==> src/rtl/cpu_ctrl.sv <==
// cpu_ctrl: multi-cycle FETCH/DECODE/EXEC/MEM/WB/HALT control FSM.
// Ports: clk, rst_n (async, active low); mem_rdata/mem_ready in, and
// mem_req/mem_we/mem_addr out for the memory bus; psr in (status flags C,P,E,N,Z);
// pc/ir out (architectural registers); alu_go/reg_we out (one-cycle strobes);
// halted/illegal out (status).
// Optional: CPU_CTRL_ILLEGAL_TRAP_EN makes opcodes 1010-1111 trap to HALT.
// Without it they decode as NOP and illegal is tied to 0.
`timescale 1ns/1ps
module cpu_ctrl #(
    parameter int BUSW  = 32,
    parameter int MINDW = 12,
    parameter int PSRW  = 5
) (
    input  logic             clk,
    input  logic             rst_n,
    input  logic [BUSW-1:0]  mem_rdata,
    input  logic             mem_ready,
    input  logic [PSRW-1:0]  psr,
    output logic             mem_req,
    output logic             mem_we,
    output logic [MINDW-1:0] mem_addr,
    output logic [MINDW-1:0] pc,
    output logic [BUSW-1:0]  ir,
    output logic             alu_go,
    output logic             reg_we,
    output logic             halted,
    output logic             illegal
);
    typedef enum logic [2:0] {FETCH, DECODE, EXEC, MEM, WB, HALT} state_t;
    localparam logic [3:0] OP_NOP = 4'b0000, OP_LD = 4'b0001, OP_STR = 4'b0010,
                           OP_BRA = 4'b0011, OP_XOR = 4'b0100, OP_ADD = 4'b0101,
                           OP_ROT = 4'b0110, OP_SHF = 4'b0111, OP_HLT = 4'b1000,
                           OP_CMP = 4'b1001;
`ifdef CPU_CTRL_ILLEGAL_TRAP_EN
    localparam bit TRAP = 1'b1;
`else
    localparam bit TRAP = 1'b0;
`endif
    state_t state, nxt;
    logic [3:0] op, cc;
    logic [MINDW-1:0] src, dst;
    logic taken;
    assign op  = ir[31:28];
    assign cc  = ir[27:24];
    assign src = ir[12 +: MINDW];
    assign dst = ir[MINDW-1:0];
    always_comb begin
        taken = 1'b0;
        case (cc)
            4'b0000: taken = 1'b1;
            4'b0001: taken = psr[1];
            4'b0010: taken = psr[2];
            4'b0011: taken = psr[0];
            4'b0100: taken = psr[3];
            4'b0101: taken = psr[4];
            4'b0110: taken = !psr[0];
            4'b0111: taken = !psr[3] && !psr[4];
            default: taken = 1'b0;
        endcase
    end
    always_comb begin
        nxt = state;
        case (state)
            FETCH:  nxt = mem_ready ? DECODE : FETCH;
            DECODE:
                case (op)
                    OP_NOP, OP_BRA:                         nxt = FETCH;
                    OP_HLT:                                 nxt = HALT;
                    OP_LD, OP_STR:                          nxt = MEM;
                    OP_XOR, OP_ADD, OP_ROT, OP_SHF, OP_CMP: nxt = EXEC;
                    default:                                nxt = TRAP ? HALT : FETCH;
                endcase
            MEM:    nxt = !mem_ready ? MEM : (op == OP_LD) ? WB : FETCH;
            EXEC:   nxt = (op == OP_CMP) ? FETCH : WB;
            WB:     nxt = FETCH;
            HALT:   nxt = HALT;
            default: nxt = FETCH;
        endcase
    end
    // mem_req is gated by rst_n so a pending access is dropped the moment reset asserts.
    always_comb begin
        mem_req  = rst_n && (state == FETCH || state == MEM);
        mem_we   = rst_n && state == MEM && op == OP_STR;
        mem_addr = (state == FETCH) ? pc : (state == MEM) ? ((op == OP_STR) ? dst : src) : '0;
        alu_go   = state == EXEC;
        reg_we   = state == WB;
        halted   = state == HALT;
    end
    always_ff @(posedge clk or negedge rst_n) begin
        if (!rst_n) begin
            state <= FETCH;
            pc    <= '0;
            ir    <= '0;
        end else begin
            state <= nxt;
            if (state == FETCH && mem_ready) begin
                ir <= mem_rdata;
                pc <= pc + MINDW'(1);
            end else if (state == DECODE && op == OP_BRA && taken) begin
                pc <= dst;
            end
        end
    end
`ifdef CPU_CTRL_ILLEGAL_TRAP_EN
    always_ff @(posedge clk or negedge rst_n) begin
        if (!rst_n)
            illegal <= 1'b0;
        else if (state == DECODE && op >= 4'b1010)
            illegal <= 1'b1;
    end
`else
    assign illegal = 1'b0;
`endif
endmodule

==> config.mk <==
export PLATFORM = asap7
export DESIGN_NAME = cpu_ctrl
export DESIGN_NICKNAME = d
export VERILOG_FILES = /design/src/rtl/cpu_ctrl.sv
export SDC_FILE = /design/constraint.sdc
export NUM_CORES = 1
export LEC_CHECK = 0
export BUFFER_PORTS_ARGS = -buffer_cell BUFx2_ASAP7_75t_R
export CORE_MARGIN = 3
export CORE_UTILIZATION = 56
export CORNER = BC
export DETAILED_ROUTE_END_ITERATION = 16
export HOLD_SLACK_MARGIN = 8.0
export PLACE_DENSITY = 0.87
export SYNTH_ARGS = -nofsm -noshare
export SYNTH_HDL_FRONTEND = slang
export SYNTH_SLANG_ARGS = --single-unit
==> constraint.sdc <==
# times in ps, capacitances in fF
create_clock -name clk -period 320 [get_ports clk]
set_input_delay 16 -clock clk [delete_from_list [all_inputs] [get_ports clk]]
set_output_delay 16 -clock clk [all_outputs]
set_load 5 [all_outputs]
==> key figures, run 1 <==
Status
  • Status: completed

Pwr
  • Tot Pwr: ~1.8 mW
  • Worst IR Drop VDD: about 7.5 mV
  • Switching share of power: between 40% and 50%
  • Clock group share of total power: approximately 7.5%
  • Sequential power share: around 28%
  • Internal: roughly 900 µW
  • Comb pwr share: approximately two thirds
  • NetSw: 852.8 µW
  • Static leakage: approximately 28 nW
  • PD cells: 31260 nW/µm²

Logic synthesis
  • Mapped cell area: approximately 40 µm²
  • Register bit total from synthesis: 47
  • Sequential share of the synthesized area: around 44%
  • Mean Syn Cell Area: approximately 0.13 µm²
  • Post-synth cell types: 33
  • Synth warnings: 1
  • Cells after Synth: 309

Critical path
  • Crit. End Element: flip-flop
  • Reg2Reg Setup Slack: between 40 and 50 ps
  • Worst-path maximum fanout: 19
  • Reg2Reg Depth: 6
  • CP arrival: approximately 300 ps
  • Setup CP Type: flip-flop to flip-flop
  • CP Data Required Time: roughly 350 ps
  • Worst Setup Start Kind: flip-flop

Layout
  • Share of layout cells above drive strength 1: about 45%
  • Synthesis-to-layout area growth: 39.37%
  • N_diodes: 0
  • Multi-input logic area: around 19 µm²
  • Fin util: between 80% and 90%
  • Commonest cells after routing, fill and taps aside: 175 x BUFx2, 49 x INVx1, 47 x DFFASRHQNx1, 47 x TIEHIx1, 39 x AND3x1
  • Most common cell after layout, fill and taps aside: BUFx2
  • Finished Layout Cells: between 500 and 600
  • Sequential Area: 17.82 µm²
  • Nets: 559
  • Filler cells: between 300 and 400

Detailed routing
  • Wirelength, routed: about 1300 µm
  • Detailed-route via count: 3929
  • Starting DRT DRC Count: roughly 110
  • DRC: 0
  • Pre-antenna DRT Iters: 4
  • Vias/cell: roughly 6.8
  • Mean routed wirelength per cell: 2.241 µm
  • ANT nets after route: 0

Clock tree
  • CTS clock-pin slew for the worst setup and hold paths: 31 ps
  • Clock Path Buffers: 2
  • PostCTS Resize Cnt: 0
  • Cts bufs inserted: 5
  • H-tree depth: 2
  • TritonCTS clock tree: done
  • Clock sink total: 47
  • Clock root buffer: BUFx2
  • Clk Latency, worst-skew pair: slightly above 40 ps

STA
  • TNS Setup: 0 ps
  • Setup Skew: ~4.1 ps
  • Highest Clock Rate: roughly 3.7 GHz
  • Setup violations, final: 0
  • Fin. max-slew vios: 0
  • Tcrit/Tclk final: between 80% and 90%
  • Worst Tran Pin Value: roughly 130 ps
  • Fin crit period: 273.3 ps
  • Final Hold Vio Count: 0
  • RSZ-0062 raised after global routing: no
  • Max-slew headroom: around three fifths

Placed design
  • Cells after DPL: ~500
  • Post-DP HPWL: ~950 µm
  • GP Congestion: around 0.6
  • # port buffers: 100

GRT
  • Largest net degree at the start of global routing: 34
  • Overall routing resource usage: 7.240%
  • Vias in the first global route: around 3500
  • First-pass GRT wire length: 1924 µm
  • Gr ovfl total: 0

Floorplan
  • I/O Pins: about 100
  • FP Rows: 30
  • Die ar.: ~210 µm²
  • Initial core utilization: about three fifths
  • Die W: roughly 14 µm
  • Core Box Area: 68.23 µm²
  • Die height: between 10 and 15 µm

Min path
  • Hold path cells: 4
  • Min-delay worst type: primary input to flip-flop

Flow run
  • Number of max-cap violations: 0
worst max-delay path, stage by stage, from the launching register on:
cell	delay [ps]
DFFASRHQNx1	59
OR3x1	25
OA211x2	27
OR4x1	30
OR3x1	65
NAND3x1	29
OA211x2	22
Yosys cell counts (all sizes together):
cell type   n  area share [%]
AND2        9             2.0
AND3       40             8.7
AND4        1            0.25
AND5        1            0.29
AO21       38             8.3
AO22        1            0.33
AO32       12             3.5
BUF        17             3.7
DFFASRHQN  47              44
INV        51             5.6
NAND2      20             4.3
NAND3       4             1.6
NOR2        6             1.4
OA21        9             2.3
OA211       9             2.6
OAI21       1            0.29
OAI22       4             1.4
OR2        16             3.5
OR3        11             2.5
OR4         8             2.1
OR5         1            0.33
TIEHI       1            0.11
TIELO       1            0.11
XNOR2       1            0.40
power by group through the flow:
stage	clock network, mW	logic, mW	registers [mW]
2_1_floorplan	0	0.859	0.471
5_1_grt	0.137	1.18	0.492
3_3_place_gp	0	1.10	0.487
3_5_place_dp	0	1.11	0.490
4_1_cts	0.131	1.14	0.482
6_report	0.131	1.14	0.485
sequential cells by signal, summed over array words and instances, names as in the netlist:
register  flops
state         3
pc           12
ir           32
layout make-up:
type,instances,area share [%]
Clock buffer,7,1.377
Timing Repair Buffer,174,22.71
Inverter,51,4.028
Sequential cell,47,31.76
Tie cell,48,3.742
Clock inverter,1,0.1299
Tap cell,60,3.119
Multi-Input combinational cell,192,33.13
layer usage:
metal,part of all wire [%],wire length [µm],GRT usage [%],vias to the layer above
M4,19,245,4.690,74
M2,26,336,12.76,2032
M7,0,0,0,-
M3,48,627,14.79,404
M5,7.0,91,3.207,0
M1,-,-,-,1419
M6,0,0,0,0
path summary, 6_finish.rpt:
path | from | endpoint
max in group asynchronous | rst_n | ir[16]$_DFFE_PN0P_
setup / recovery | ir[24]$_DFFE_PN0P_ | pc[2]$_DFFE_PN0P_
hold / removal | mem_rdata[6] | ir[6]$_DFFE_PN0P_
hold reg to reg | ir[7]$_DFFE_PN0P_ | pc[7]$_DFFE_PN0P_
min in group asynchronous | rst_n | state[2]$_DFF_PN0_
setup reg to reg | ir[24]$_DFFE_PN0P_ | pc[2]$_DFFE_PN0P_
stage by stage:
step | hold slack (ps) | cell area [µm²] | setup WS [ps]
2_1_floorplan | -0.9035 | 42.27 | 95.97
3_3_place_gp | 26.52 | 50.16 | 58.70
3_5_place_dp | 25.70 | 50.16 | 54.53
4_1_cts | 8.174 | 56.03 | 48.54
5_1_grt | 8.120 | 56.10 | 42.86
6_report | 9.461 | 56.10 | 46.65
cell families (layout without fill, tap and decap cells):
kind of cell,Yosys count,after routing,synth area share [%]
buf+inv,68,233,9.344
flops,47,47,44.26
xor+xnor,1,1,0.3984
compound gates,74,74,18.69
simple gates,117,117,27.09
other cells,2,48,0.2173
timing repair:
item / in CTS / in global routing
hold buffers: 69 / 1
setup buffers: 0 / 0
hold endpoints to repair: 50 / 1
Note: power is estimated with default switching activity, not from simulation.
==> run 2, diff against run 1 <==
--- a/config.mk
+++ b/config.mk
@@ -6,6 +6,7 @@
 export NUM_CORES = 1
 export LEC_CHECK = 0
 export BUFFER_PORTS_ARGS = -buffer_cell BUFx2_ASAP7_75t_R
+export CORE_ASPECT_RATIO = 1.75
 export CORE_MARGIN = 3
 export CORE_UTILIZATION = 56
 export CORNER = BC
==> run 2 against run 1 <==
Against the previous run:
- routed wire length is 2.5% higher
- power increased by 0.91%
- register-to-register slack improved by 4 ps
- largest cell class unchanged
- global-route usage grew 0.13 points
- maximum frequency grew 1.3%
- final area grew 1.1%
- clock-buffer cell count rose by 1
- non-clock buffer count shrank 1
==> key figures, run 2 (same netlist as run 1, synthesis figures left out) <==
Status
  • Status: completed (unchanged)

Layout
  • Biggest regs: ir: 32 flops, pc: 12 flops, state: 3 flops (unchanged)
  • Most common cell after layout, fill and taps aside: BUFx2 (unchanged)
  • Commonest cells after routing, fill and taps aside: 169 x BUFx2, 49 x INVx1, 47 x DFFASRHQNx1, 47 x TIEHIx1, 39 x AND3x1 (was 175 x BUFx2, 49 x INVx1, 47 x DFFASRHQNx1, 47 x TIEHIx1, 39 x AND3x1)
  • Share of layout cells above drive strength 1: 44.89% (was 45.00%)
  • N_diodes: 0 (unchanged)
  • Max reg flops: 32 (unchanged)
  • Synthesis-to-layout area growth: 40.89% (was 39.37%)
  • Largest register by flop count: ir (unchanged)
  • Filler cells: 307 (was 311)
  • Nets: 558 (was 559)

Critical path
  • Worst path slowest cell: OR3x1 (unchanged)
  • Critical path cell sequence: OR3x1 > OA211x2 > OR4x1 > OR3x1 > NAND3x1 > OA211x2 (unchanged)
  • CP arrival: 301 ps (about the same)
  • Worst reg2reg startpoint: ir[24]$_DFFE_PN0P_ (unchanged)
  • Reg2Reg Setup Slack: 50 ps (was 47 ps)
  • Crit path launch: ir[24]$_DFFE_PN0P_ (unchanged)
  • FF-to-FF End: pc[2]$_DFFE_PN0P_ (unchanged)
  • Worst-path maximum fanout: 19 (unchanged)
  • Crit. End Element: flip-flop (unchanged)
  • Setup crit end: pc[2]$_DFFE_PN0P_ (unchanged)
  • Reg2Reg Depth: 6 (unchanged)
  • CP Data Required Time: 351 ps (was 347 ps)
  • Worst Setup Start Kind: flip-flop (unchanged)
  • Setup CP Type: flip-flop to flip-flop (unchanged)
  • Largest stage delay, worst path: 66 ps (was 65 ps)

STA
  • RSZ-0062 raised after global routing: no (unchanged)
  • Worst Tran Pin Value: 150.0 ps (was 129.2 ps)
  • Fin crit period: 269.7 ps (was 273.3 ps)
  • Fin. max-slew vios: 0 (unchanged)
  • Final Hold Vio Count: 0 (unchanged)
  • Tcrit/Tclk final: 84.29% (was 85.42%)
  • Max-slew headroom: 53.13% (was 59.63%)
  • TNS Setup: 0 ps (unchanged)
  • Worst Hold Margin: 6.488 ps (was 9.461 ps)
  • Highest Clock Rate: 3.707 GHz (was 3.658 GHz)
  • Setup Skew: 2.974 ps (was 4.121 ps)
  • Setup violations, final: 0 (unchanged)

Detailed routing
  • Starting DRT DRC Count: 127 (was 114)
  • ANT nets after route: 0 (unchanged)
  • Detail Route M3 WL: 679 µm (was 627 µm)
  • Routed wl M4: 250 µm (was 245 µm)
  • Pre-antenna DRT Iters: 4 (unchanged)
  • Mean routed wirelength per cell: 2.225 µm (was 2.241 µm)
  • M2 WL: 314 µm (was 336 µm)
  • Wirelength, routed: 1333 µm (was 1300 µm)
  • DRC: 0 (unchanged)
  • Vias/cell: 6.516 (was 6.774)
  • Detailed-route via count: 3903 (was 3929)

GRT
  • Vias in the first global route: 3632 (was 3522)
  • Gr ovfl total: 0 (unchanged)
  • Overall routing resource usage: 7.373% (was 7.240%)
  • First-pass GRT wire length: 1984 µm (was 1924 µm)
  • Largest net degree at the start of global routing: 48 (was 34)

Floorplan
  • FP Rows: 40 (was 30)
  • Initial core utilization: 58.49% (was 59.00%)
  • Die W: 12.41 µm (was 14.48 µm)
  • Die ar.: 213.6 µm² (was 209.6 µm²)
  • Core Box Area: 68.82 µm² (was 68.23 µm²)
  • Die height: 17.22 µm (was 14.48 µm)
  • I/O Pins: 102 (unchanged)

Pwr
  • Worst IR Drop VDD: 6.906 mV (was 7.499 mV)
  • Static leakage: 28.55 nW (was 28.49 nW)
  • PD cells: 31200 nW/µm² (was 31260 nW/µm²)

Clock tree
  • Cts bufs inserted: 5 (unchanged)
  • PostCTS Resize Cnt: 0 (unchanged)
  • H-tree depth: 2 (unchanged)
  • Clock sink total: 47 (unchanged)
  • Post-CTS Hold Buffers: 68 (was 69)
  • Post-CTS setup buffer count: 0 (unchanged)
  • Clock Path Buffers: 2 (unchanged)
  • TritonCTS clock tree: done (unchanged)
  • CTS clock-pin slew for the worst setup and hold paths: 18 ps (was 31 ps)
  • Clk Latency, worst-skew pair: 44 ps (was 41 ps)
  • Clock root buffer: BUFx4 (was BUFx2)

Placed design
  • GP Congestion: 0.5284 (was 0.5827)
  • Post-DP HPWL: 941.5 µm (was 947.2 µm)
  • # port buffers: 100 (unchanged)

Min path
  • Min-delay worst type: primary input to async pin (was primary input to flip-flop)

Flow run
  • Number of max-cap violations: 0 (unchanged)
-- run 2: cell count changes in the layout (fill, tap and decap cells not counted), sizes merged --
cell	previous run	this run
INV	52	51
-- run 2: worst max-delay path, delay by kind of cell (launching register included) --
family | cells | cell delay, ps
AO/OA/AOI/OAI | 2 | 48
flip-flops | 1 | 57
AND/OR/NAND/NOR | 4 | 149
-- run 2: where the power goes --
part / internal [mW] / switching, mW
combinational: 0.467 / 0.678
clock: 0.0696 / 0.0703
sequential: 0.378 / 0.107
-- run 2: per-stage QoR --
step | power (mW) | worst slack, ps | util [%] | cells | area, µm²
floorplan | 1.330 | 95.97 | - | 355 | 42.27
global placement | 1.585 | 60.56 | 73.86 | 523 | 50.83
CTS | 1.759 | 52.45 | 82.42 | 599 | 56.72
detailed placement | 1.597 | 55.10 | 73.86 | 523 | 50.83
global route | 1.825 | 45.33 | 82.42 | 599 | 56.72
finish | 1.770 | 50.26 | 82.42 | 599 | 56.72
-- run 2: worst min path at each step --
| stage | endpoint | slack, ps | cells after the start |
|---|---|---|---|
| after global placement | ir[10]$_DFFE_PN0P_ | 31 | 2 |
| after global routing | ir[6]$_DFFE_PN0P_ | 9 | 4 |
| after detailed placement | ir[8]$_DFFE_PN0P_ | 31 | 2 |
| after CTS | ir[6]$_DFFE_PN0P_ | 9 | 4 |
| after floorplan | ir[0]$_DFFE_PN0P_ | -0.9 | 0 |
| final | ir[6]$_DFFE_PN0P_ | 6 | 3 |
-- run 2: layout make-up --
cell class | instances | area (µm²) | share of cell area, %
tap | 80 | 2.333 | 4.113
timing repair buffer | 173 | 12.68 | 22.37
multi-input combinational | 192 | 18.59 | 32.78
sequential | 47 | 17.82 | 31.41
inverter | 51 | 2.260 | 3.985
tie | 48 | 2.100 | 3.702
clock buffer | 8 | 0.9331 | 1.645
-- run 2: metal layers --
metal / vias to the layer above / share of wire, % / GRT usage, %
M7: - / 0 / 0
M6: 0 / 0 / 0
M5: 0 / 6.7 / 3.154
M4: 71 / 19 / 5.229
M3: 389 / 51 / 15.80
M2: 2026 / 24 / 11.81
M1: 1417 / - / -
